The PDK used here is ASAP7 with modified .lib files: the timing, capacitance and power values were changed, while the .lef, .gds and wire RC files are unchanged. All results below are for the modified .lib, and differ from what the original PDK gives.

==> config.mk <==
export PLATFORM = asap7
export DESIGN_NAME = dist_priority_queue
export DESIGN_NICKNAME = d
export VERILOG_FILES = /design/src/rtl/dist_priority_queue.sv
export SDC_FILE = /design/constraint.sdc
export NUM_CORES = 1
export LEC_CHECK = 0
export BC_NLDM_LIB_FILES = /design/modified/asap7sc7p5t_AO_RVT_FF_nldm_211120.lib /design/modified/asap7sc7p5t_INVBUF_RVT_FF_nldm_220122.lib /design/modified/asap7sc7p5t_OA_RVT_FF_nldm_211120.lib /design/modified/asap7sc7p5t_SIMPLE_RVT_FF_nldm_211120.lib /design/modified/asap7sc7p5t_SEQ_RVT_FF_nldm_220123.lib
export BUFFER_PORTS_ARGS = -buffer_cell BUFx2_ASAP7_75t_R
export CORE_AREA = 3 3 25 25.2
export CORNER = BC
export DETAILED_ROUTE_END_ITERATION = 16
export DIE_AREA = 0 0 28 28.2
export PLACE_DENSITY_LB_ADDON = 0.08
export SYNTH_ARGS = -nofsm -noshare
export SYNTH_HDL_FRONTEND = slang
export SYNTH_HIERARCHICAL = 1
export SYNTH_MINIMUM_KEEP_SIZE = 0
export SYNTH_SLANG_ARGS = --single-unit
==> constraint.sdc <==
# times in ps, capacitances in fF
create_clock -name clock -period 1362 [get_ports clock]
set_input_delay 68.1 -clock clock [delete_from_list [all_inputs] [get_ports clock]]
set_output_delay 68.1 -clock clock [all_outputs]
set_load 1 [all_outputs]
==> src/rtl/dist_priority_queue.sv <==
// dist_priority_queue: tentative-distance store with decrease-key updates,
// internal visited tracking and a multi-cycle, LANES-wide extract-min scan.

`ifndef DEFAULT_MAX_NODES
`define DEFAULT_MAX_NODES 8
`endif
`ifndef DEFAULT_INDEX_WIDTH
`define DEFAULT_INDEX_WIDTH 3
`endif
`ifndef DEFAULT_VALUE_WIDTH
`define DEFAULT_VALUE_WIDTH 16
`endif
`ifndef INFINITY
`define INFINITY 16'hFFFF
`endif

// One comparator stage of the scan chain: replaces the running best only on a
// strictly smaller candidate, so an earlier (lower) index wins ties.
module dpq_lane #(
    parameter int INDEX_WIDTH = 3,
    parameter int VALUE_WIDTH = 16
) (
    input  logic                   cand_ok,
    input  logic [VALUE_WIDTH-1:0] cand_value,
    input  logic [INDEX_WIDTH-1:0] cand_index,
    input  logic [VALUE_WIDTH-1:0] in_value,
    input  logic [INDEX_WIDTH-1:0] in_index,
    output logic [VALUE_WIDTH-1:0] out_value,
    output logic [INDEX_WIDTH-1:0] out_index
);
    logic take;

    assign take      = cand_ok && (cand_value < in_value);
    assign out_value = take ? cand_value : in_value;
    assign out_index = take ? cand_index : in_index;
endmodule

module dist_priority_queue #(
    parameter int                          MAX_NODES   = `DEFAULT_MAX_NODES,
    parameter int                          INDEX_WIDTH = `DEFAULT_INDEX_WIDTH,
    parameter int                          VALUE_WIDTH = `DEFAULT_VALUE_WIDTH,
    parameter int                          LANES       = 4,
    parameter logic [VALUE_WIDTH-1:0]      INF_VALUE   = `INFINITY
) (
    input  logic                   clock,
    input  logic                   reset,
    input  logic                   init_en,
    input  logic [INDEX_WIDTH-1:0] init_index,
    input  logic                   upd_en,
    input  logic [INDEX_WIDTH-1:0] upd_index,
    input  logic [VALUE_WIDTH-1:0] upd_value,
    output logic                   upd_taken,
    input  logic [INDEX_WIDTH-1:0] rd_index,
    output logic [VALUE_WIDTH-1:0] rd_value,
    input  logic                   pop_req,
    output logic                   pop_valid,
    output logic [INDEX_WIDTH-1:0] pop_index,
    output logic [VALUE_WIDTH-1:0] pop_value,
    output logic                   pop_empty,
    output logic                   busy,
    output logic [MAX_NODES-1:0]   visited
);
    localparam int GROUPS = (MAX_NODES + LANES - 1) / LANES;
    localparam int GRP_W  = (GROUPS > 1) ? $clog2(GROUPS) : 1;
    localparam logic [GRP_W-1:0] LAST_GRP = GRP_W'(GROUPS - 1);

    typedef enum logic [1:0] {IDLE, SCAN, DONE} state_t;

    state_t state_q, state_d;

    logic [MAX_NODES-1:0][VALUE_WIDTH-1:0] dist_q;
    logic [MAX_NODES-1:0]                  visited_q;
    logic [GRP_W-1:0]                      grp_q;
    logic [VALUE_WIDTH-1:0]                best_value_q;
    logic [INDEX_WIDTH-1:0]                best_index_q;
    logic [INDEX_WIDTH-1:0]                pop_index_q;
    logic [VALUE_WIDTH-1:0]                pop_value_q;
    logic                                  pop_empty_q;
    logic                                  upd_taken_q;
    logic                                  upd_ok;
    logic                                  scan_last;

    // Comparator chain: element 0 is the running best, element LANES the
    // best after this cycle's group.
    logic [VALUE_WIDTH-1:0] chain_value [LANES+1];
    logic [INDEX_WIDTH-1:0] chain_index [LANES+1];

    assign chain_value[0] = best_value_q;
    assign chain_index[0] = best_index_q;
    assign scan_last      = (state_q == SCAN) && (grp_q == LAST_GRP);

    for (genvar l = 0; l < LANES; l++) begin : g_lane
        logic                   ok;
        logic [VALUE_WIDTH-1:0] val;
        logic [INDEX_WIDTH-1:0] idx;

        // Fetch this lane's node for the current group; out-of-range nodes stay disabled.
        always_comb begin
            ok  = 1'b0;
            val = INF_VALUE;
            idx = '0;
            for (int n = 0; n < MAX_NODES; n++) begin
                if (n == int'(grp_q) * LANES + l) begin
                    ok  = ~visited_q[n];
                    val = dist_q[n];
                    idx = n[INDEX_WIDTH-1:0];
                end
            end
        end

        dpq_lane #(
            .INDEX_WIDTH(INDEX_WIDTH),
            .VALUE_WIDTH(VALUE_WIDTH)
        ) u_lane (
            .cand_ok   (ok),
            .cand_value(val),
            .cand_index(idx),
            .in_value  (chain_value[l]),
            .in_index  (chain_index[l]),
            .out_value (chain_value[l+1]),
            .out_index (chain_index[l+1])
        );
    end

    // Decide whether this cycle's decrease-key is accepted.
    always_comb begin
        upd_ok = 1'b0;
        for (int n = 0; n < MAX_NODES; n++) begin
            if (n == int'(upd_index))
                upd_ok = ~visited_q[n] && (upd_value < dist_q[n]);
        end
        upd_ok = upd_ok && upd_en && !init_en && (state_q == IDLE);
    end

    // Combinational read port; addresses beyond the table read as unreached.
    always_comb begin
        rd_value = INF_VALUE;
        for (int n = 0; n < MAX_NODES; n++) begin
            if (n == int'(rd_index))
                rd_value = dist_q[n];
        end
    end

    // FSM next state; init_en overrides everything and aborts a scan.
    always_comb begin
        state_d = state_q;
        case (state_q)
            IDLE:    if (pop_req) state_d = SCAN;
            SCAN:    if (grp_q == LAST_GRP) state_d = DONE;
            DONE:    state_d = IDLE;
            default: state_d = IDLE;
        endcase
        if (init_en)
            state_d = IDLE;
    end

    // FSM state register.
    always_ff @(posedge clock or posedge reset) begin
        if (reset) state_q <= IDLE;
        else       state_q <= state_d;
    end

    // Distance table: init loads the source, accepted updates overwrite.
    always_ff @(posedge clock or posedge reset) begin
        if (reset) begin
            for (int n = 0; n < MAX_NODES; n++) dist_q[n] <= INF_VALUE;
        end else if (init_en) begin
            for (int n = 0; n < MAX_NODES; n++)
                dist_q[n] <= (n == int'(init_index)) ? '0 : INF_VALUE;
        end else if (upd_ok) begin
            for (int n = 0; n < MAX_NODES; n++)
                if (n == int'(upd_index)) dist_q[n] <= upd_value;
        end
    end

    // Visited bits: cleared by init, set for the popped node as DONE retires.
    always_ff @(posedge clock or posedge reset) begin
        if (reset) begin
            visited_q <= '0;
        end else if (init_en) begin
            visited_q <= '0;
        end else if (state_q == DONE && !pop_empty_q) begin
            for (int n = 0; n < MAX_NODES; n++)
                if (n == int'(pop_index_q)) visited_q[n] <= 1'b1;
        end
    end

    // Scan progress and running best; held cleared outside SCAN so each scan starts fresh.
    always_ff @(posedge clock or posedge reset) begin
        if (reset) begin
            grp_q        <= '0;
            best_value_q <= INF_VALUE;
            best_index_q <= '0;
        end else if (init_en || state_q != SCAN) begin
            grp_q        <= '0;
            best_value_q <= INF_VALUE;
            best_index_q <= '0;
        end else begin
            grp_q        <= grp_q + GRP_W'(1);
            best_value_q <= chain_value[LANES];
            best_index_q <= chain_index[LANES];
        end
    end

    // Pop result is captured on the last group and held until the next completed scan.
    always_ff @(posedge clock or posedge reset) begin
        if (reset) begin
            pop_index_q <= '0;
            pop_value_q <= INF_VALUE;
            pop_empty_q <= 1'b0;
        end else if (scan_last && !init_en) begin
            if (chain_value[LANES] < INF_VALUE) begin
                pop_index_q <= chain_index[LANES];
                pop_value_q <= chain_value[LANES];
                pop_empty_q <= 1'b0;
            end else begin
                pop_index_q <= '0;
                pop_value_q <= INF_VALUE;
                pop_empty_q <= 1'b1;
            end
        end
    end

    // Acknowledge pulse for a written update.
    always_ff @(posedge clock or posedge reset) begin
        if (reset) upd_taken_q <= 1'b0;
        else       upd_taken_q <= upd_ok;
    end

    assign upd_taken = upd_taken_q;
    assign pop_valid = (state_q == DONE);
    assign pop_index = pop_index_q;
    assign pop_value = pop_value_q;
    assign pop_empty = pop_empty_q;
    assign busy      = (state_q != IDLE);
    assign visited   = visited_q;
endmodule

==> asap7_excerpts/config.mk <==
# From asap7/config.mk (excerpt)
# A value set with ?= is a default, which the design's own settings replace.
export DONT_USE_CELLS          = *x1p*_ASAP7* *xp*_ASAP7*
export DONT_USE_CELLS          += SDF* ICG*
export IO_PLACER_H             ?= M4
export IO_PLACER_V             ?= M5
export PLACE_DENSITY ?= 0.60
export MIN_ROUTING_LAYER       ?= M2
export MIN_CLK_ROUTING_LAYER   ?= M4
export MAX_ROUTING_LAYER       ?= M7
==> asap7_excerpts/tech.lef <==
# From asap7/lef/asap7_tech_1x_201209.lef (excerpt)
LAYER M2
  TYPE ROUTING ;
  DIRECTION HORIZONTAL ;
  WIDTH 0.018 ;
  PITCH 0.045 0.036 ;
END M2
LAYER M3
  TYPE ROUTING ;
  DIRECTION VERTICAL ;
  PITCH 0.036 ;
  WIDTH 0.018 ;
END M3
LAYER M4
  TYPE ROUTING ;
  DIRECTION HORIZONTAL ;
  PITCH 0.048 ;
  WIDTH 0.024 ;
END M4
LAYER M5
  TYPE ROUTING ;
  DIRECTION VERTICAL ;
  PITCH 0.048 ;
  WIDTH 0.024 ;
END M5
LAYER M6
  TYPE ROUTING ;
  DIRECTION HORIZONTAL ;
  PITCH 0.064 ;
  WIDTH 0.032 ;
END M6
LAYER M7
  TYPE ROUTING ;
  DIRECTION VERTICAL ;
  PITCH 0.064 ;
  WIDTH 0.032 ;
  TYPE ROUTING ;
  DIRECTION VERTICAL ;
END M7
# From asap7/lef/asap7sc7p5t_28_R_1x_220121a.lef (excerpt)
SITE asap7sc7p5t
  CLASS CORE ;
  SIZE 0.054 BY 0.270 ;
END asap7sc7p5t
==> asap7_excerpts/setRC.tcl <==
# From asap7/setRC.tcl (excerpt)
# kohm/um and fF/um, for estimates until the routed wires are extracted.
set_layer_rc -layer M2 -resistance 4.62311E-02 -capacitance 1.84542E-01
set_layer_rc -layer M3 -resistance 3.63251E-02 -capacitance 1.53955E-01
set_layer_rc -layer M4 -resistance 2.03083E-02 -capacitance 1.89434E-01
set_layer_rc -layer M5 -resistance 1.93005E-02 -capacitance 1.71593E-01
set_layer_rc -layer M6 -resistance 1.18619E-02 -capacitance 1.76146E-01
set_layer_rc -layer M7 -resistance 1.25311E-02 -capacitance 1.47030E-01
set_wire_rc -signal -resistance 3.23151E-02 -capacitance 1.73323E-01
set_wire_rc -clock -resistance 5.13971E-02 -capacitance 1.44549E-01
==> asap7_excerpts/modified/cells.lib <==
/* modified .lib: these are not the original PDK's values */
/* Excerpt of the modified library that the flow read. It holds, for a selection of cell families,
   the type with the most instances after synthesis of the first run. Some cells of the worst setup
   path after layout of the first run are included. Delay tables are given for some arcs of that
   path, cut to the rows and columns near its slews and loads. Of an arc's conditions, only those
   that set its delay on the path are kept. Further tables are examples, with their first few index
   points only. All files have the units and conditions of the first. Other cells, attributes and
   tables are omitted. */
/* /design/modified/asap7sc7p5t_AO_RVT_FF_nldm_211120.lib (modified) */
library (asap7sc7p5t_AO_RVT_FF_nldm_211120) {
  delay_model : table_lookup;
  capacitive_load_unit (1,ff);
  leakage_power_unit : "1pW";
  time_unit : "1ps";
  voltage_unit : "1V";
  input_threshold_pct_fall : 50;
  input_threshold_pct_rise : 50;
  nom_voltage : 0.77;
  output_threshold_pct_fall : 50;
  output_threshold_pct_rise : 50;
  slew_lower_threshold_pct_fall : 10;
  slew_lower_threshold_pct_rise : 10;
  slew_upper_threshold_pct_fall : 90;
  slew_upper_threshold_pct_rise : 90;
  lu_table_template (delay_template_7x7_x1) {
    variable_1 : input_net_transition;
    variable_2 : total_output_net_capacitance;
  }
  cell (AOI21x1_ASAP7_75t_R) {
    area : 0.11664;
    leakage_power () {
      value : 50.8993;
    }
    pin (Y) {
      direction : output;
      function : "(!A1 * !B) + (!A2 * !B)";
      timing () {
        related_pin : "B";
        timing_sense : negative_unate;
        timing_type : combinational;
        when : "(A1 * !A2)";
        cell_rise (delay_template_7x7_x1) {
          index_1 ("20, 40, 80, 160");
          index_2 ("0.72, 1.44, 2.88");
          values ( \
            "11.2154, 13.5776, 17.5242", \
            "14.3595, 17.4645, 22.6344", \
            "18.6484, 22.5669, 29.315", \
            "24.7928, 29.7526, 38.546" \
          );
        }
      }
    }
    pin (A1) {
      direction : input;
      capacitance : 1.54974;
    }
    pin (A2) {
      direction : input;
      capacitance : 1.36221;
    }
    pin (B) {
      direction : input;
      capacitance : 1.55202;
    }
  }
}
/* /design/modified/asap7sc7p5t_INVBUF_RVT_FF_nldm_220122.lib (modified) */
library (asap7sc7p5t_INVBUF_RVT_FF_nldm_211120) {
  lu_table_template (delay_template_7x7_x1) {
    variable_1 : input_net_transition;
    variable_2 : total_output_net_capacitance;
  }
  cell (BUFx2_ASAP7_75t_R) {
    area : 0.0729;
    leakage_power () {
      value : 53.0569;
    }
    pin (Y) {
      direction : output;
      function : "A";
    }
    pin (A) {
      direction : input;
      capacitance : 0.69245;
    }
  }
  cell (BUFx3_ASAP7_75t_R) {
    area : 0.08748;
    pin (Y) {
      direction : output;
      function : "A";
      timing () {
        related_pin : "A";
        timing_sense : positive_unate;
        timing_type : combinational;
        cell_fall (delay_template_7x7_x1) {
          index_1 ("40, 80");
          index_2 ("1.44, 2.88, 5.76");
          values ( \
            "34.5456, 37.3415, 41.906", \
            "44.9477, 47.9756, 52.8" \
          );
        }
      }
    }
    pin (A) {
      direction : input;
      capacitance : 0.832216;
    }
  }
  cell (INVx1_ASAP7_75t_R) {
    area : 0.04374;
    leakage_power () {
      value : 21.5267;
    }
    pin (Y) {
      direction : output;
      function : "!A";
    }
    pin (A) {
      direction : input;
      capacitance : 0.916179;
    }
  }
  cell (INVx8_ASAP7_75t_R) {
    area : 0.1458;
    pin (Y) {
      direction : output;
      function : "!A";
      timing () {
        related_pin : "A";
        timing_sense : negative_unate;
        timing_type : combinational;
        cell_rise (delay_template_7x7_x1) {
          index_1 ("20, 40");
          index_2 ("11.52, 23.04");
          values ( \
            "19.3735, 27.2552", \
            "25.5467, 35.9519" \
          );
        }
      }
    }
    pin (A) {
      direction : input;
      capacitance : 6.86266;
    }
  }
}
/* /design/modified/asap7sc7p5t_OA_RVT_FF_nldm_211120.lib (modified) */
library (asap7sc7p5t_OA_RVT_FF_nldm_211120) {
  lu_table_template (delay_template_7x7_x1) {
    variable_1 : input_net_transition;
    variable_2 : total_output_net_capacitance;
  }
  power_lut_template (power_template_7x7_x1) {
    variable_1 : input_transition_time;
    variable_2 : total_output_net_capacitance;
  }
  cell (OA211x2_ASAP7_75t_R) {
    area : 0.11664;
    pin (Y) {
      direction : output;
      function : "(A1 * B * C) + (A2 * B * C)";
      timing () {
        related_pin : "C";
        timing_sense : positive_unate;
        timing_type : combinational;
        when : "(A1 * A2 * B)";
        cell_fall (delay_template_7x7_x1) {
          index_1 ("10, 20, 40");
          index_2 ("1.44, 2.88, 5.76, 11.52");
          values ( \
            "45.2995, 49.9095, 57.2205, 69.4171", \
            "50.4831, 55.1008, 62.3879, 74.6417", \
            "61.6927, 66.3135, 73.5798, 85.7769" \
          );
        }
      }
    }
    pin (A1) {
      direction : input;
      capacitance : 0.654811;
    }
    pin (A2) {
      direction : input;
      capacitance : 0.690207;
    }
    pin (B) {
      direction : input;
      capacitance : 0.528791;
    }
    pin (C) {
      direction : input;
      capacitance : 0.541186;
    }
  }
  cell (OAI21x1_ASAP7_75t_R) {
    area : 0.11664;
    leakage_power () {
      value : 55.8605;
    }
    pin (Y) {
      direction : output;
      function : "(!A1 * !A2) + (!B)";
      internal_power () {
        related_pin : "B";
        when : "(!A1 * A2)";
        rise_power (power_template_7x7_x1) {
          index_1 ("5, 10");
          index_2 ("0.72, 1.44");
          values ( \
            "0.434881, 0.44329", \
            "0.424807, 0.429881" \
          );
        }
      }
    }
    pin (A1) {
      direction : input;
      capacitance : 1.49944;
    }
    pin (A2) {
      direction : input;
      capacitance : 1.30549;
    }
    pin (B) {
      direction : input;
      capacitance : 1.66846;
    }
  }
}
/* /design/modified/asap7sc7p5t_SIMPLE_RVT_FF_nldm_211120.lib (modified) */
library (asap7sc7p5t_SIMPLE_RVT_FF_nldm_250407) {
  lu_table_template (delay_template_7x7) {
    variable_1 : input_net_transition;
    variable_2 : total_output_net_capacitance;
  }
  power_lut_template (power_template_7x7) {
    variable_1 : input_transition_time;
    variable_2 : total_output_net_capacitance;
  }
  cell (AND2x2_ASAP7_75t_R) {
    area : 0.08748;
    cell_leakage_power : 71.2838;
    leakage_power () {
      value : 71.2838;
    }
    pin (Y) {
      direction : output;
      function : "(A * B)";
      timing () {
        related_pin : "B";
        timing_sense : positive_unate;
        timing_type : combinational;
        cell_rise (delay_template_7x7) {
          index_1 ("10, 20");
          index_2 ("1.44, 2.88");
          values ( \
            "27.8529, 32.2037", \
            "32.4928, 36.8414" \
          );
        }
      }
      internal_power () {
        related_pin : "B";
        rise_power (power_template_7x7) {
          index_1 ("5, 10, 20");
          index_2 ("1.44, 2.88");
          values ( \
            "0.820013, 0.847396", \
            "0.807614, 0.831549", \
            "0.792009, 0.806814" \
          );
        }
      }
    }
    pin (A) {
      direction : input;
      capacitance : 0.763461;
    }
    pin (B) {
      direction : input;
      capacitance : 0.778965;
    }
  }
  cell (MAJx2_ASAP7_75t_R) {
    area : 0.13122;
    cell_leakage_power : 82.0775;
    leakage_power () {
      value : 82.0775;
    }
    pin (Y) {
      direction : output;
      function : "(A * B) + (A * C) + (B * C)";
      timing () {
        related_pin : "A";
        timing_sense : positive_unate;
        timing_type : combinational;
        cell_rise (delay_template_7x7) {
          index_1 ("5, 10");
          index_2 ("1.44, 2.88, 5.76");
          values ( \
            "22.6068, 26.1044, 32.0877", \
            "24.5716, 28.0638, 34.0326" \
          );
        }
      }
    }
    pin (A) {
      direction : input;
      capacitance : 0.712896;
    }
    pin (B) {
      direction : input;
      capacitance : 1.35076;
    }
    pin (C) {
      direction : input;
      capacitance : 1.16322;
    }
  }
  cell (NAND2x1_ASAP7_75t_R) {
    area : 0.08748;
    cell_leakage_power : 43.0835;
    leakage_power () {
      value : 43.0835;
    }
    pin (Y) {
      direction : output;
      function : "(!A) + (!B)";
    }
    pin (A) {
      direction : input;
      capacitance : 1.06819;
    }
    pin (B) {
      direction : input;
      capacitance : 1.06974;
    }
  }
  cell (NAND2x2_ASAP7_75t_R) {
    area : 0.1458;
    pin (Y) {
      direction : output;
      function : "(!A) + (!B)";
      timing () {
        related_pin : "B";
        timing_sense : negative_unate;
        timing_type : combinational;
        cell_rise (delay_template_7x7) {
          index_1 ("20, 40, 80");
          index_2 ("5.76, 11.52");
          values ( \
            "16.7213, 24.2208", \
            "22.0304, 30.8203", \
            "29.6383, 41.1894" \
          );
        }
      }
    }
    pin (A) {
      direction : input;
      capacitance : 2.0781;
    }
    pin (B) {
      direction : input;
      capacitance : 2.19954;
    }
  }
  cell (NOR2x1_ASAP7_75t_R) {
    area : 0.08748;
    cell_leakage_power : 25.6888;
    leakage_power () {
      value : 25.6888;
    }
    pin (Y) {
      direction : output;
      function : "(!A * !B)";
      timing () {
        related_pin : "A";
        timing_sense : negative_unate;
        timing_type : combinational;
        cell_rise (delay_template_7x7) {
          index_1 ("5, 10, 20");
          index_2 ("0.72, 1.44, 2.88");
          values ( \
            "10.7085, 13.6899, 19.5212", \
            "12.632, 15.7086, 21.569", \
            "15.1101, 18.7782, 25.2901" \
          );
        }
      }
    }
    pin (A) {
      direction : input;
      capacitance : 1.42717;
    }
    pin (B) {
      direction : input;
      capacitance : 1.44649;
    }
  }
  cell (OR3x1_ASAP7_75t_R) {
    area : 0.08748;
    cell_leakage_power : 46.5963;
    leakage_power () {
      value : 46.5963;
    }
    pin (Y) {
      direction : output;
      function : "(A) + (B) + (C)";
      timing () {
        related_pin : "A";
        timing_sense : positive_unate;
        timing_type : combinational;
        cell_rise (delay_template_7x7) {
          index_1 ("5, 10, 20");
          index_2 ("0.72, 1.44, 2.88");
          values ( \
            "9.3864, 11.3421, 15.0079", \
            "10.7087, 12.6669, 16.3396", \
            "12.5148, 14.5012, 18.2242" \
          );
        }
      }
    }
    pin (A) {
      direction : input;
      capacitance : 0.653695;
    }
    pin (B) {
      direction : input;
      capacitance : 0.613187;
    }
    pin (C) {
      direction : input;
      capacitance : 0.646268;
    }
  }
  cell (TIEHIx1_ASAP7_75t_R) {
    area : 0.04374;
    cell_leakage_power : 0.838901;
    leakage_power () {
      value : 0.838901;
    }
    pin (H) {
      direction : output;
      function : "1";
    }
  }
  cell (XNOR2x2_ASAP7_75t_R) {
    area : 0.16038;
    pin (Y) {
      direction : output;
      function : "(A * B) + (!A * !B)";
      timing () {
        related_pin : "B";
        timing_sense : positive_unate;
        timing_type : combinational;
        when : "A";
        cell_fall (delay_template_7x7) {
          index_1 ("20, 40");
          index_2 ("1.44, 2.88");
          values ( \
            "37.2137, 41.5913", \
            "43.3244, 47.8585" \
          );
        }
      }
    }
    pin (A) {
      direction : input;
      capacitance : 1.36362;
    }
    pin (B) {
      direction : input;
      capacitance : 1.27807;
    }
  }
  cell (XOR2x2_ASAP7_75t_R) {
    area : 0.16038;
    cell_leakage_power : 145.102;
    leakage_power () {
      value : 145.102;
    }
    pin (Y) {
      direction : output;
      function : "(A * !B) + (!A * B)";
    }
    pin (A) {
      direction : input;
      capacitance : 1.25474;
    }
    pin (B) {
      direction : input;
      capacitance : 1.36299;
    }
  }
}
/* /design/modified/asap7sc7p5t_SEQ_RVT_FF_nldm_220123.lib (modified) */
library (asap7sc7p5t_SEQ_RVT_FF_nldm_220123) {
  lu_table_template (delay_template_7x7) {
    variable_1 : input_net_transition;
    variable_2 : total_output_net_capacitance;
  }
  power_lut_template (passive_power_template_7x1) {
    variable_1 : input_transition_time;
  }
  cell (DFFASRHQNx1_ASAP7_75t_R) {
    area : 0.37908;
    leakage_power () {
      value : 108.682;
    }
    pin (QN) {
      direction : output;
      function : "IQN";
      timing () {
        related_pin : "CLK";
        timing_sense : non_unate;
        timing_type : rising_edge;
        cell_fall (delay_template_7x7) {
          index_1 ("20, 40");
          index_2 ("1.44, 2.88");
          values ( \
            "72.5337, 82.7805", \
            "79.2515, 89.4835" \
          );
        }
      }
    }
    pin (CLK) {
      direction : input;
      capacitance : 0.618877;
      internal_power () {
        when : "(!D * !RESETN * !SETN * !QN)";
        rise_power (passive_power_template_7x1) {
          index_1 ("5, 10, 20");
          values ( \
            "0.43485, 0.428558, 0.422464" \
          );
        }
      }
    }
    pin (D) {
      direction : input;
      capacitance : 0.766818;
    }
    pin (RESETN) {
      direction : input;
      capacitance : 0.987578;
    }
    pin (SETN) {
      direction : input;
      capacitance : 1.43229;
    }
    ff (IQN,IQNN) {
      clear : "!SETN";
      clocked_on : "CLK";
      next_state : "!D";
      preset : "!RESETN";
    }
  }
}
The following results are with the modified .lib, not the original.
# Word level (Yosys, flattened, before mapping)
# Index checks and enable logic that the tools add are counted.
# W data, S select, Z words.
# op_classes
muxes,136
n_lt_le_gt_ge,13
n_reduce_logical,66
n_addsub,4
n_bitwise,8
eq_ne,54
# ops
cell,count
$mux W16,56
$eq A4 B32 Y1 const A,9
$mux W128,2
$eq A3 B32 Y1 const A,6
$lt A16 B16 Y1,12
$logic_not A32 Y1,4
$eq A2 B32 Y1 const A,3
$mux W3,25
$eq A3 B3 Y1 const A,16
$mux W1,47
$reduce_bool A2 Y1,19
$reduce_and A2 Y1,17
$eq A2 B3 Y1 const A,8
$logic_and A1 B1 Y1,18
$lt A16 B16 Y1 const B,1
$mux W8,2
$eq A1 B3 Y1 const A,4
$eq A3 B4 Y1 const A,3
$logic_not A3 Y1,4
$add A3 B2 Y4 const B,2
$not A1 Y1,8
$mux W2,3
$ne A3 B3 Y1 const B,2
$add A3 B1 Y4 const B,1
8 further kinds,9
# word_totals
output_inout_bits,47
register_bits,179

# Logic depth before layout (Yosys ltp)
# Gate-level depths: netlist of the first run.
# depth
word_depth,21
mapped_depth,41

# Hierarchy
# The synthesis of the first run kept the hierarchy.
# modules_own_cells
module,seq_area_each_um2,area_per_inst_um2,cells_per_inst,instances
dist_priority_queue,67.855,200.125,1456,1
dpq_lane (g_lane[0].u_lane ...),0.000,15.294,145,3
dpq_lane (g_lane[3].u_lane),0.000,17.656,173,1

# Worst setup path after synthesis of the first run
# OpenSTA, ideal clock, no wires.
# synth_path
path_type,register to register
startpoint,register grp_q
endpoint,register pop_empty_q (netlist: pop_empty)
arrival_ps,1533.0
slack_ps,-195.9
path_stages_with_launch,38
required_ps,1337.1
period_less_slack_ps,1557.9
path_buffers,8
path_cell_list,DFFASRHQNx1 > BUFx2 > INVx1 > BUFx2 > BUFx2 > AOI21x1 > XNOR2x2 > AND2x2 > AND4x2 > AOI211x1 > BUFx4f > AND2x2 > AO221x2 > XNOR2x2 > AND2x2 > AND4x2 > AOI211x1 > BUFx4f > (+2 left out) > XNOR2x2 > AND2x2 > AND4x2 > AOI211x1 > BUFx4f > AND2x2 > AO221x1 > XNOR2x2 > AND2x2 > AND3x1 > BUFx2 > BUFx2 > AND3x1 > AO221x1 > AND4x1 > AND5x1 > AOI21x1 > AOI21x1
# synth_rtl
item,line,rtl
start: declaration,73,logic [GRP_W-1:0] grp_q;
start signal: assignment,199,grp_q <= grp_q + GRP_W'(1);
end signal: assignment,210,pop_empty_q <= 1'b0;
end signal: assignment,215,pop_empty_q <= 1'b0;
end signal: assignment,219,pop_empty_q <= 1'b1;
end: declaration,78,logic pop_empty_q;

# Cells and area after synthesis of the first run, for the excerpt's cell types
# synth_cells_by_type
lib_cell,count,area_um2
AND2x2,370,32.368
DFFASRHQNx1,179,67.855
INVx1,137,5.992
OAI21x1,131,15.280
AOI21x1,117,13.647
BUFx2,114,8.311
OR3x1,110,9.623
NOR2x1,69,6.036
OA211x2,63,7.348
NAND2x1,48,4.199
XOR2x2,40,6.415
XNOR2x2,37,5.934
BUFx3,28,2.449
MAJx2,22,2.887
NAND2x2,1,0.146
TIEHIx1,1,0.044
other types (35),597,75.131
all cells,2064,263.665

# Cell delays on the worst setup path of the routed design of the first run
# Loads are pin plus wire capacitance. Wire resistance can move a delay away from a plain table lookup.
# layout_launch
path_type,register to register
launch_clk_at_ps,114.6
# layout_path_arcs
lib_cell,pins,edge_in_out,input_wire_delay_ps,input_transition_ps,load_fF,cell_delay_ps,out_arrival_ps
DFFASRHQNx1,CLK->QN,rise->fall,0.0,20.3,2.55,80.4,195.1
BUFx6f,A->Y,fall->fall,0.1,41.2,15.74,42.8,238.0
INVx8,A->Y,fall->rise,3.0,32.0,20.35,28.9,269.9
AOI21x1,A1->Y,rise->fall,2.9,44.0,2.46,18.0,290.8
XNOR2x2,A->Y,fall->rise,0.2,22.8,0.82,39.9,330.9
AND2x2,B->Y,rise->rise,0.1,14.3,1.69,30.5,361.5
AND4x2,D->Y,rise->rise,0.2,16.8,3.86,56.8,418.5
AND3x4,A->Y,rise->rise,0.3,34.6,8.26,53.7,472.5
OAI21x1,B->Y,rise->fall,1.1,34.3,4.89,36.3,509.8
BUFx3,A->Y,fall->fall,0.4,50.0,1.64,37.5,547.8
AO221x1,A1->Y,fall->fall,0.2,12.5,4.59,32.0,579.9
XNOR2x2,B->Y,fall->fall,0.6,28.4,0.83,37.9,618.4
(+10 left out),--,--,--,--,--,--,--
AO221x2,A1->Y,fall->fall,0.6,43.6,3.06,33.7,1043.6
XNOR2x1,B->Y,fall->fall,0.1,14.5,0.70,27.0,1070.7
OA211x2,C->Y,fall->fall,0.1,21.6,1.72,52.3,1123.0
OA211x2,C->Y,fall->fall,0.1,18.7,6.83,63.5,1186.6
NAND2x2,B->Y,fall->rise,1.2,40.0,8.42,25.7,1213.5
BUFx6f,A->Y,rise->rise,0.4,34.3,6.25,31.6,1245.5
AND3x1,B->Y,rise->rise,0.6,17.0,0.71,33.0,1279.0
AO221x1,A1->Y,rise->rise,0.1,16.7,2.77,29.1,1308.1
AND4x1,D->Y,rise->rise,0.4,21.9,0.92,41.9,1350.5
AND5x1,A->Y,rise->rise,0.1,20.2,1.42,52.9,1403.5
AOI21x1,A2->Y,rise->fall,0.1,27.8,4.08,16.4,1420.0
AOI21x1,B->Y,fall->rise,0.5,48.6,0.87,16.0,1436.5
# layout_capture
arrival_ps,1436.5
required_ps,1452.9
slack_ps,16.3

The following results are with the modified .lib, not the original.
==> results of run 1 <==
==> layout make-up <==
type	count	area, um2	share of cell area [%]
timing repair buffer	147	13.11	4.623
clock buffer	22	6.459	2.278
sequential	179	67.86	23.93
tie	187	8.179	2.885
multi-input combinational	1585	175.7	61.96
inverter	138	6.255	2.206
tap	162	4.724	1.666
clock inverter	9	1.283	0.4525
==> state kept, by name, summed over array words and instances (netlist names) <==
signal        count
best_index_q      3
state_q           2
grp_q             1
pop_index         3
pop_value        16
upd_taken         1
visited           8
best_value_q     16
pop_empty         1
dist_q          128
==> worst paths after layout <==
path                            slack [ps]             startpoint                     end  cells after the start
worst max-delay path                    16        grp_q$_DFF_PP0_   pop_empty$_DFFE_PP0P_                     33
worst min-delay path                     5                  reset     upd_taken$_DFF_PP0_                      4
worst max register to register          16        grp_q$_DFF_PP0_   pop_empty$_DFFE_PP0P_                     33
worst min register to register          66  pop_empty$_DFFE_PP0P_   pop_empty$_DFFE_PP0P_                      1
max in group asynchronous              932                  reset   dist_q[0]$_DFFE_PP1P_                      6
min in group clock                      17                init_en  visited[5]$_DFFE_PP0P_                      2
==> cells in the mapped netlist, drive strengths merged <==
cell	count	area share (%)
AND2	371	12
OA31	10	0.83
AO221	86	4.8
OAI22	5	0.28
OA211	63	2.8
BUF	163	5.7
NOR2	74	2.6
NAND3	1	0.061
INV	138	2.3
XOR2	42	2.6
NAND2	49	1.6
OA222	18	1.2
AND5	7	0.31
AND4	18	0.71
AND3	80	2.8
XNOR2	42	2.6
OA21	34	1.3
OR2	37	1.2
AOI22	8	0.44
TIEHI	1	0.017
AO31	9	0.80
OR3	110	3.6
OAI21	131	5.8
OR4	8	0.31
AO211	9	0.80
AOI221	2	0.15
AOI21	117	5.2
MAJ	22	1.1
AO222	20	1.3
AOI211	4	0.27
AO21	111	3.7
AO22	53	2.6
OA22	33	1.8
OR5	4	0.18
DFFASRHQN	179	26
AO32	4	0.18
TIELO	1	0.017
==> cells by family after synthesis <==
family	share of synthesized area, %
buffers and inverters	7.946
other	0.03318
AO/OA/AOI/OAI	34.25
flip-flops	25.74
XOR/XNOR	5.148
AND/OR/NAND/NOR	25.79
adder cells (fa/ha/maj)	1.095
==> layer usage <==
layer / part of all wire [%] / vias to the layer above / global-route usage (%)
M6: 0 / 0 / 0
M1: - / 7600 / -
M3: 50 / 1720 / 22.94
M5: 3.1 / 0 / 2.698
M4: 12 / 167 / 3.190
M7: 0 / - / 0
M2: 34 / 12060 / 25.00
==> stage by stage <==
stage / util, % / hold slack (ps) / instances / setup TNS, ps / instance area, um2
floorplan: - / 61.28 / 2249 / -611.0 / 272.3
global placement: 56.69 / 64.46 / 2368 / -48.05 / 271.8
detailed placement: 56.69 / 63.52 / 2368 / -92.57 / 271.8
CTS: 58.63 / 5.734 / 2411 / 0 / 281.1
global route: 59.13 / 1.185 / 2429 / -23.43 / 283.5
finish: 59.13 / 5.396 / 2429 / 0 / 283.5
==> worst min-delay path, cell delays in order <==
cell and delay, ps:
BUFx2 17, BUFx2 21, BUFx2 29, INVx6 35
==> what timing repair did <==
item / in CTS / in global routing
hold endpoints to repair: 5 / 1
setup endpoints to repair: 4 / 4
hold buffers: 2 / 1
cloned: 2 / 3
pin swaps: 7 / 26
setup buffers: 8 / 14
gates resized for setup: 9 / 27
==> power breakdown <==
group / switching, mW / internal (mW)
clock network: 0.111 / 0.140
logic: 0.570 / 0.588
registers: 0.0458 / 0.270
total: 0.727 / 0.998
==> summary.md, run 1 <==
| Metric | Value |
|---|---|
| CTS Sinks | 179 |
| Vias in the first global route | 18,380 |
| Clock skew | 15.72 ps |
| Largest net degree at the start of global routing | 74 |
| I/O pin count | 77 |
| CTS tree | built |
| Highest clock rate | 743.1 MHz |
| CTS Buf Count | 17 |
| CP required | 1453 ps |
| Yosys warnings | 36 |
| Max IR drop VDD | 5.693 mV |
| Vias/cell | 8.872 |
| H-Tree Depth | 4 |
| Worst min-delay path class | primary input to asynchronous set/reset pin |
| DRT antenna net count | 0 |
| Number of distinct library cells after synthesis | 51 |
| Sequential cell area fraction in the yosys report | 25.74% |
| CP Class | register to register |
| Final Setup Violations | 0 |
| CTS clock-pin slew for the worst setup and hold paths | 21 ps |
| HPWL Detailed | 5767 um |
| Syn Inst Count | 2,064 |
| Worst Setup End Kind | register |
| Final net count | 2,285 |
| Fin worst setup slack | 16.32 ps |
| Vias | 21,550 |
| Final Critical Period | 1346 ps |
| Total power | 1.725 mW |
| Critical Path Source Type | register |
| RSZ-0062 raised after global routing | true |
| Core Area | 479.5 um2 |
| Synthesized flop and latch total | 179 |
| Placer Congestion | 0.6077 |
| First-pass GRT wire length | 11,040 um |
| Starting Density | 54.99% |
| Period utilization | 98.80% |
| M4 routed WL | 931 um |
| Clk buf depth | 2 |
| Die ar. | 789.6 um2 |
| Filler Cell Count | 2,578 |
| Final WL | 7565 um |
| Area grow syn2layout | 7.532% |
| Layout cell share with drive strength beyond 1 | 40.19% |
| Delay-heaviest family, CP | compound AO/OA/AOI/OAI gates |
| Max FO, Critical Path | 12 |
| Critical Path AT | 1437 ps |
| M3 WL | 3791 um |
| Run status | finished clean |
| Slew Limit Fails | 0 |
| Most frequent cells in the layout | 364 x AND2x2, 183 x TIEHIx1, 179 x DFFASRHQNx1, 134 x INVx1, 133 x OAI21x1 |
| Commonest non-fill, non-tap cell in the layout | AND2x2 |
| Std-Cell Rows | 81 |
| Slowest CP cell | DFFASRHQNx1 |
| Static Leakage | 112.1 nW |
| Grt ovf | 0 |
| Diodes inserted | 0 |
| Worst-margin pin slew | 307.7 ps |
| Die H | 28.20 um |
| Final Hold Vio Count | 0 |
| Synthesized area | 263.7 um2 |
| Residual DRC | 0 |
| Dpl ws | -25.26 ps |
| Critical Path Max Stage Delay | 80 ps |
| Max-cap violations | 0 |
| Power per cell area | 6083 nW/um2 |
| WL per Instance | 3.114 um |
| WL M2 | 2609 um |
| Iter 0 DRT Violations | 722 |
| First-pass detailed-route iteration total | 4 |
| Die span in x | 28 um |
| Root Driver | BUFx8 |
| Buffers & Inverters on Critical Path | 5 |
| Worst relative slew slack | 3.848% |
| Clk Latency, worst-skew pair | 119 ps |
| Avg Cell Area, Syn | 0.1277 um2 |
| Tot GR Track Use | 11.11% |
| PortBufs | 76 |
(Power assumes the default switching activity.)
==> run 2: changes to the inputs <==
--- a/config.mk
+++ b/config.mk
@@ -11,7 +11,7 @@
 export CORNER = BC
 export DETAILED_ROUTE_END_ITERATION = 16
 export DIE_AREA = 0 0 28 28.2
-export PLACE_DENSITY_LB_ADDON = 0.08
+export PLACE_DENSITY_LB_ADDON = 0.1
 export SYNTH_ARGS = -nofsm -noshare
 export SYNTH_HDL_FRONTEND = slang
 export SYNTH_HIERARCHICAL = 1
==> constraint.sdc (replaced) <==
# times in ps, capacitances in fF
create_clock -name clock -period 1185 [get_ports clock]
set_input_delay 59.25 -clock clock [delete_from_list [all_inputs] [get_ports clock]]
set_output_delay 59.25 -clock clock [all_outputs]
set_load 1 [all_outputs]
The following results are with the modified .lib, not the original.
==> summary.md, run 2 (synthesis gave the netlist of run 1 again) <==
| Metric | Value |
|---|---|
| Run status | finished, violations left (was finished clean) |
| Failing checks | setup timing |
| Power per cell area | 7286 nW/um2 (was 6083 nW/um2) |
| Max IR drop VDD | 7.158 mV (was 5.693 mV) |
| Post-DP Area | 285.8 um2 (was 271.8 um2) |
| CTS Buf Count | 17 (unchanged) |
| Design area | 294.1 um2 (was 283.5 um2) |
| Area grow syn2layout | 11.55% (was 7.532%) |
| Largest Register | dist_q (unchanged) |
| WL per Instance | 2.944 um (was 3.114 um) |
| Post-layout util | 61.34% (was 59.13%) |
| Comb pwr share | 70.7% (was 67.1%) |
| Final Setup Violations | 39 (was 0) |
| Starting Density | 54.99% (unchanged) |
| Slew Limit Fails | 0 (unchanged) |
| PortBufs | 76 (unchanged) |
| Largest net degree at the start of global routing | 68 (was 74) |
| Tot GR Track Use | 11.18% (was 11.11%) |
| DRT antenna net count | 0 (unchanged) |
| Switch share | 40.90% (was 42.12%) |
| Die ar. | 789.6 um2 (unchanged) |
| RSZ-0062 raised after global routing | true (unchanged) |
| CP Class | register to register (unchanged) |
| Period utilization | 109.7% (was 98.80%) |
| Std-Cell Rows | 81 (unchanged) |
| First-pass detailed-route iteration total | 5 (was 4) |
| Residual DRC | 0 (unchanged) |
| Clock skew | 18.94 ps (was 15.72 ps) |
| Root Driver | BUFx8 (unchanged) |
| Critical Path AT | 1394 ps (was 1437 ps) |
| Clk Latency, worst-skew pair | 120 ps (was 119 ps) |
| HPWL Detailed | 5923 um (was 5767 um) |
| Clk pwr share | 12.6% (was 14.6%) |
| Core Area | 479.5 um2 (unchanged) |
| Die span in x | 28 um (unchanged) |
| Diodes inserted | 0 (unchanged) |
| Reg power frac | 16.7% (was 18.3%) |
| Worst Setup End Kind | register (unchanged) |
| Critical Path Source Type | register (unchanged) |
| Final WL | 7558 um (was 7565 um) |
| Worst min-delay path class | primary input to register (was primary input to asynchronous set/reset pin) |
| CTS clock-pin slew for the worst setup and hold paths | 22 ps (was 21 ps) |
| Grt ovf | 0 (unchanged) |
| Most frequent cells in the layout | 367 x AND2x2, 185 x BUFx3, 183 x TIEHIx1, 179 x DFFASRHQNx1, 134 x INVx1 (was 364 x AND2x2, 183 x TIEHIx1, 179 x DFFASRHQNx1, 134 x INVx1, 133 x OAI21x1) |
| CTS tree | built (unchanged) |
| H-Tree Depth | 4 (unchanged) |
| Placer Congestion | 0.6049 (was 0.6077) |
| CP required | 1279 ps (was 1453 ps) |
| Commonest non-fill, non-tap cell in the layout | AND2x2 (unchanged) |
| Vias/cell | 8.639 (was 8.872) |
| Iter 0 DRT Violations | 720 (was 722) |
| Final Hold Vio Count | 0 (unchanged) |
| CTS Sinks | 179 (unchanged) |
| Highest clock rate | 769.0 MHz (was 743.1 MHz) |
| Vias in the first global route | 19,040 (was 18,380) |
| Worst relative slew slack | 8.857% (was 3.848%) |
| First-pass GRT wire length | 11,190 um (was 11,040 um) |
| Largest register FFs | 128 (unchanged) |
| Clk buf depth | 2 (unchanged) |
| Final Critical Period | 1300 ps (was 1346 ps) |
| Dpl ws | -123.7 ps (was -25.26 ps) |
| Slowest CP cell | DFFASRHQNx1 (unchanged) |
| Die H | 28.20 um (unchanged) |
| I/O pin count | 77 (unchanged) |
| Int Power | 1.266 mW (was 0.9981 mW) |
| Max-cap violations | 0 (unchanged) |
| Max FO, Critical Path | 6 (was 12) |
| Final net count | 2,423 (was 2,285) |
| Setup tns final | -2006 ps (was 0 ps) |
| NetSw | 0.8765 mW (was 0.7265 mW) |
| Layout cell share with drive strength beyond 1 | 43.41% (was 40.19%) |
| Fin worst setup slack | -115.4 ps (was 16.32 ps) |
| Static Leakage | 117.1 nW (was 112.1 nW) |
| Critical Path Max Stage Delay | 84 ps (was 80 ps) |
| Worst-margin pin slew | 291.7 ps (was 307.7 ps) |
| Vias | 22,180 (was 21,550) |
[run 2: through the flow]
| stage | power (mW) | hold WS (ps) | cells |
|---|---|---|---|
| floorplan | 1.519 | 61.28 | 2249 |
| global placement | 1.840 | 64.69 | 2523 |
| detailed placement | 1.852 | 64.49 | 2523 |
| CTS | 2.136 | 1.548 | 2565 |
| global route | 2.201 | 11.97 | 2567 |
| finish | 2.143 | 12.37 | 2567 |
[run 2: final timing paths]
kind | start | depth (start not counted) | end | slack, ps
max | grp_q$_DFF_PP0_ | 32 | pop_empty$_DFFE_PP0P_ | -115
max reg2reg | grp_q$_DFF_PP0_ | 32 | pop_empty$_DFFE_PP0P_ | -115
min | pop_req | 5 | state_q[0]$_DFFE_PP0P_ | 12
min reg2reg | pop_empty$_DFFE_PP0P_ | 1 | pop_empty$_DFFE_PP0P_ | 65
max in group asynchronous | reset | 5 | dist_q[81]$_DFFE_PP1P_ | 896
min in group asynchronous | reset | 4 | upd_taken$_DFF_PP0_ | 19
[run 2: area by class of cell]
cell class                 count  area [um2]
timing repair buffer         286       25.06
sequential                   179       67.86
tie                          187       8.179
tap                          162       4.724
fill                        2580       185.4
clock inverter                12       1.327
inverter                     138       6.226
clock buffer                  19       5.540
multi-input combinational   1584       175.2
[run 2: critical path, delay by kind of cell, from the launching register on]
family                 cells  cell delay (ps)
flip-flops                 1               84
buffers and inverters      3              104
AND/OR/NAND/NOR           12              548
XOR/XNOR                   4              133
AO/OA/AOI/OAI             13              399
[run 2: power by group through the flow]
| stage | clock (mW) | combinational [mW] | sequential, mW |
|---|---|---|---|
| 2_1_floorplan | 0 | 1.16 | 0.361 |
| 3_3_place_gp | 0 | 1.48 | 0.364 |
| 3_5_place_dp | 0 | 1.49 | 0.364 |
| 4_1_cts | 0.272 | 1.51 | 0.357 |
| 5_1_grt | 0.279 | 1.56 | 0.360 |
| 6_report | 0.270 | 1.51 | 0.359 |
[run 2: timing repair]
action | 4_1_cts | 5_1_grt
setup endpoints to repair | 39 | 39
hold buffers | 4 | 0
endpoints found under the hold margin | 26 | 0
pin swaps | 12 | 1
setup buffers | 2 | 1
cloned | 5 | 1
resized for setup | 11 | 2
[run 2: routing by layer]
metal  global-route usage [%]  wire [um]
M2                      25.46       2610
M3                      22.92       3749
M4                      3.190        951
M5                      2.643        239
M6                          0          7
M7                          0          0
==> run 3: changes to the inputs <==
==> constraint.sdc (replaced) <==
# times in ps, capacitances in fF
create_clock -name clock -period 1350 [get_ports clock]
set_input_delay 67.5 -clock clock [delete_from_list [all_inputs] [get_ports clock]]
set_output_delay 67.5 -clock clock [all_outputs]
set_load 1 [all_outputs]
The following results are with the modified .lib, not the original.
==> summary.md, run 3 (synthesis gave the netlist of run 1 again) <==
| Metric | Value |
|---|---|
| Grt ovf | 0 (unchanged) |
| Critical Path Max Stage Delay | 92 ps (was 84 ps) |
| Vias/cell | 8.764 (was 8.639) |
| Critical Path Source Type | register (unchanged) |
| CP required | 1445 ps (was 1279 ps) |
| CTS clock-pin slew for the worst setup and hold paths | 23 ps (was 22 ps) |
| Static Leakage | 112.9 nW (was 117.1 nW) |
| Final Critical Period | 1364 ps (was 1300 ps) |
| Highest clock rate | 732.9 MHz (was 769.0 MHz) |
| Filler Cell Count | 2,592 (was 2,580) |
| Vias | 21,650 (was 22,180) |
| Clock skew | 19.54 ps (was 18.94 ps) |
| Power per cell area | 6344 nW/um2 (was 7286 nW/um2) |
| Core Area | 479.5 um2 (unchanged) |
| Slowest CP cell | DFFASRHQNx1 (unchanged) |
| I/O pin count | 77 (unchanged) |
| Run status | finished, violations left (unchanged) |
| Largest register FFs | 128 (unchanged) |
| Largest net degree at the start of global routing | 72 (was 68) |
| Placer Congestion | 0.6202 (was 0.6049) |
| Diodes inserted | 0 (unchanged) |
| Clk pwr share | 14.1% (was 12.6%) |
| Total power | 1.819 mW (was 2.143 mW) |
| Max IR drop VDD | 4.809 mV (was 7.158 mV) |
| Max-cap violations | 0 (unchanged) |
| Final net count | 2,325 (was 2,423) |
| Failing checks | setup timing (unchanged) |
| Fin worst setup slack | -14.45 ps (was -115.4 ps) |
| Reg2Reg Launch Point | grp_q$_DFF_PP0_ (unchanged) |
| First-pass GRT wire length | 10,990 um (was 11,190 um) |
| Clk buf depth | 2 (unchanged) |
| Die H | 28.20 um (unchanged) |
| Starting Density | 54.99% (unchanged) |
| Layout cell share with drive strength beyond 1 | 41.07% (was 43.41%) |
| Largest Register | dist_q (unchanged) |
| Commonest non-fill, non-tap cell in the layout | AND2x2 (unchanged) |
| CTS tree | built (unchanged) |
| Most frequent CP cell | OAI21x1 |
| Tot GR Track Use | 11.00% (was 11.18%) |
| Clk Latency, worst-skew pair | 122 ps (was 120 ps) |
| Worst-margin pin slew | 287.6 ps (was 291.7 ps) |
| Design area | 286.7 um2 (was 294.1 um2) |
| Iter 0 DRT Violations | 696 (was 720) |
| Period utilization | 101.1% (was 109.7%) |
| Int Power | 1.064 mW (was 1.266 mW) |
| NetSw | 0.7546 mW (was 0.8765 mW) |
| Vias in the first global route | 18,580 (was 19,040) |
| Worst Setup End Kind | register (unchanged) |
| Max FO, Critical Path | 28 (was 6) |
| Die ar. | 789.6 um2 (unchanged) |
| Most frequent cells in the layout | 368 x AND2x2, 183 x TIEHIx1, 179 x DFFASRHQNx1, 133 x INVx1, 132 x OAI21x1 (was 367 x AND2x2, 185 x BUFx3, 183 x TIEHIx1, 179 x DFFASRHQNx1, 134 x INVx1) |
| Reg power frac | 17.5% (was 16.7%) |
| Comb pwr share | 68.4% (was 70.7%) |
| Critical Path AT | 1459 ps (was 1394 ps) |
| Final Hold Vio Count | 0 (unchanged) |
| H-Tree Depth | 4 (unchanged) |
| CTS Sinks | 179 (unchanged) |
| RSZ-0062 raised after global routing | true (unchanged) |
| PortBufs | 76 (unchanged) |
| HPWL Detailed | 5774 um (was 5923 um) |
| Area grow syn2layout | 8.726% (was 11.55%) |
| Root Driver | BUFx8 (unchanged) |
| Slew Limit Fails | 0 (unchanged) |
| Final WL | 7501 um (was 7558 um) |
| WL per Instance | 3.037 um (was 2.944 um) |
| Die span in x | 28 um (unchanged) |
| Switch share | 41.49% (was 40.90%) |
| Final Setup Violations | 4 (was 39) |
| Worst relative slew slack | 10.12% (was 8.857%) |
| Worst setup path startpoint | grp_q$_DFF_PP0_ (unchanged) |
| Post-DP Area | 275.8 um2 (was 285.8 um2) |
| Std-Cell Rows | 81 (unchanged) |
| DRT antenna net count | 0 (unchanged) |
| First-pass detailed-route iteration total | 4 (was 5) |
| Residual DRC | 0 (unchanged) |
| CP Class | register to register (unchanged) |
| CTS Buf Count | 17 (unchanged) |
| Worst min-delay path class | primary input to asynchronous set/reset pin (was primary input to register) |
## run 3: layout make-up
cell class | instances | area, um2 | area share [%]
sequential | 179 | 67.86 | 23.67
multi-input combinational | 1584 | 175.2 | 61.11
clock buffer | 24 | 6.648 | 2.319
clock inverter | 8 | 1.414 | 0.4933
tie | 187 | 8.179 | 2.853
tap | 162 | 4.724 | 1.648
inverter | 138 | 6.240 | 2.177
timing repair buffer | 188 | 16.43 | 5.732
## run 3: stage by stage
stage	std cells	setup TNS [ps]	utilization [%]	setup slack (ps)	hold slack, ps
2_1_floorplan	2249	-912.0	-	-121.0	61.28
4_1_cts	2456	0	59.47	0.4532	2.426
3_5_place_dp	2412	-55.37	57.53	-16.46	66.76
3_3_place_gp	2412	-4.707	57.53	-3.008	64.04
6_report	2470	-45.44	59.79	-14.45	7.529
5_1_grt	2470	-120.7	59.79	-35.37	6.722
## run 3: worst paths after layout
path                                           end  slack, ps  cells after the start
hold reg to reg             visited[3]$_DFFE_PP0P_         68                      1
max in group asynchronous  dist_q[114]$_DFFE_PP1P_        934                      5
min in group clock          state_q[0]$_DFFE_PP0P_         21                      5
hold / removal                 upd_taken$_DFF_PP0_          8                      3
setup / recovery             pop_empty$_DFFE_PP0P_        -14                     32
setup reg to reg             pop_empty$_DFFE_PP0P_        -14                     32
## run 3: per-layer routing
metal | wire [um] | global-route usage, %
M6 | 1 | 0
M5 | 227 | 2.678
M7 | 0 | 0
M4 | 908 | 2.839
M2 | 2588 | 25.05
M3 | 3774 | 22.70
## run 3: worst max-delay path: cells and delay by family, from the launching register on
family	cells	cell delay [ps]
AO/OA/AOI/OAI	15	488
XOR/XNOR	4	153
buffers and inverters	3	108
flip-flops	1	92
AND/OR/NAND/NOR	10	453
## run 3: power groups by stage
stage | Sequential [mW] | Clock, mW | Combinational (mW)
final | 0.318 | 0.256 | 1.24
after global routing | 0.320 | 0.265 | 1.28
after CTS | 0.317 | 0.259 | 1.23
after detailed placement | 0.323 | 0 | 1.21
after global placement | 0.323 | 0 | 1.20
after floorplan | 0.317 | 0 | 1.02
## run 3: what timing repair did
| item | CTS | global route |
|---|---|---|
| hold endpoints to repair | 17 | 0 |
| resized for setup | 8 | 6 |
| setup buffers | 6 | 13 |
| hold buffers | 3 | 0 |
| endpoints found under the setup margin | 4 | 4 |
| pin swaps | 7 | 20 |
| cloned | 3 | 1 |
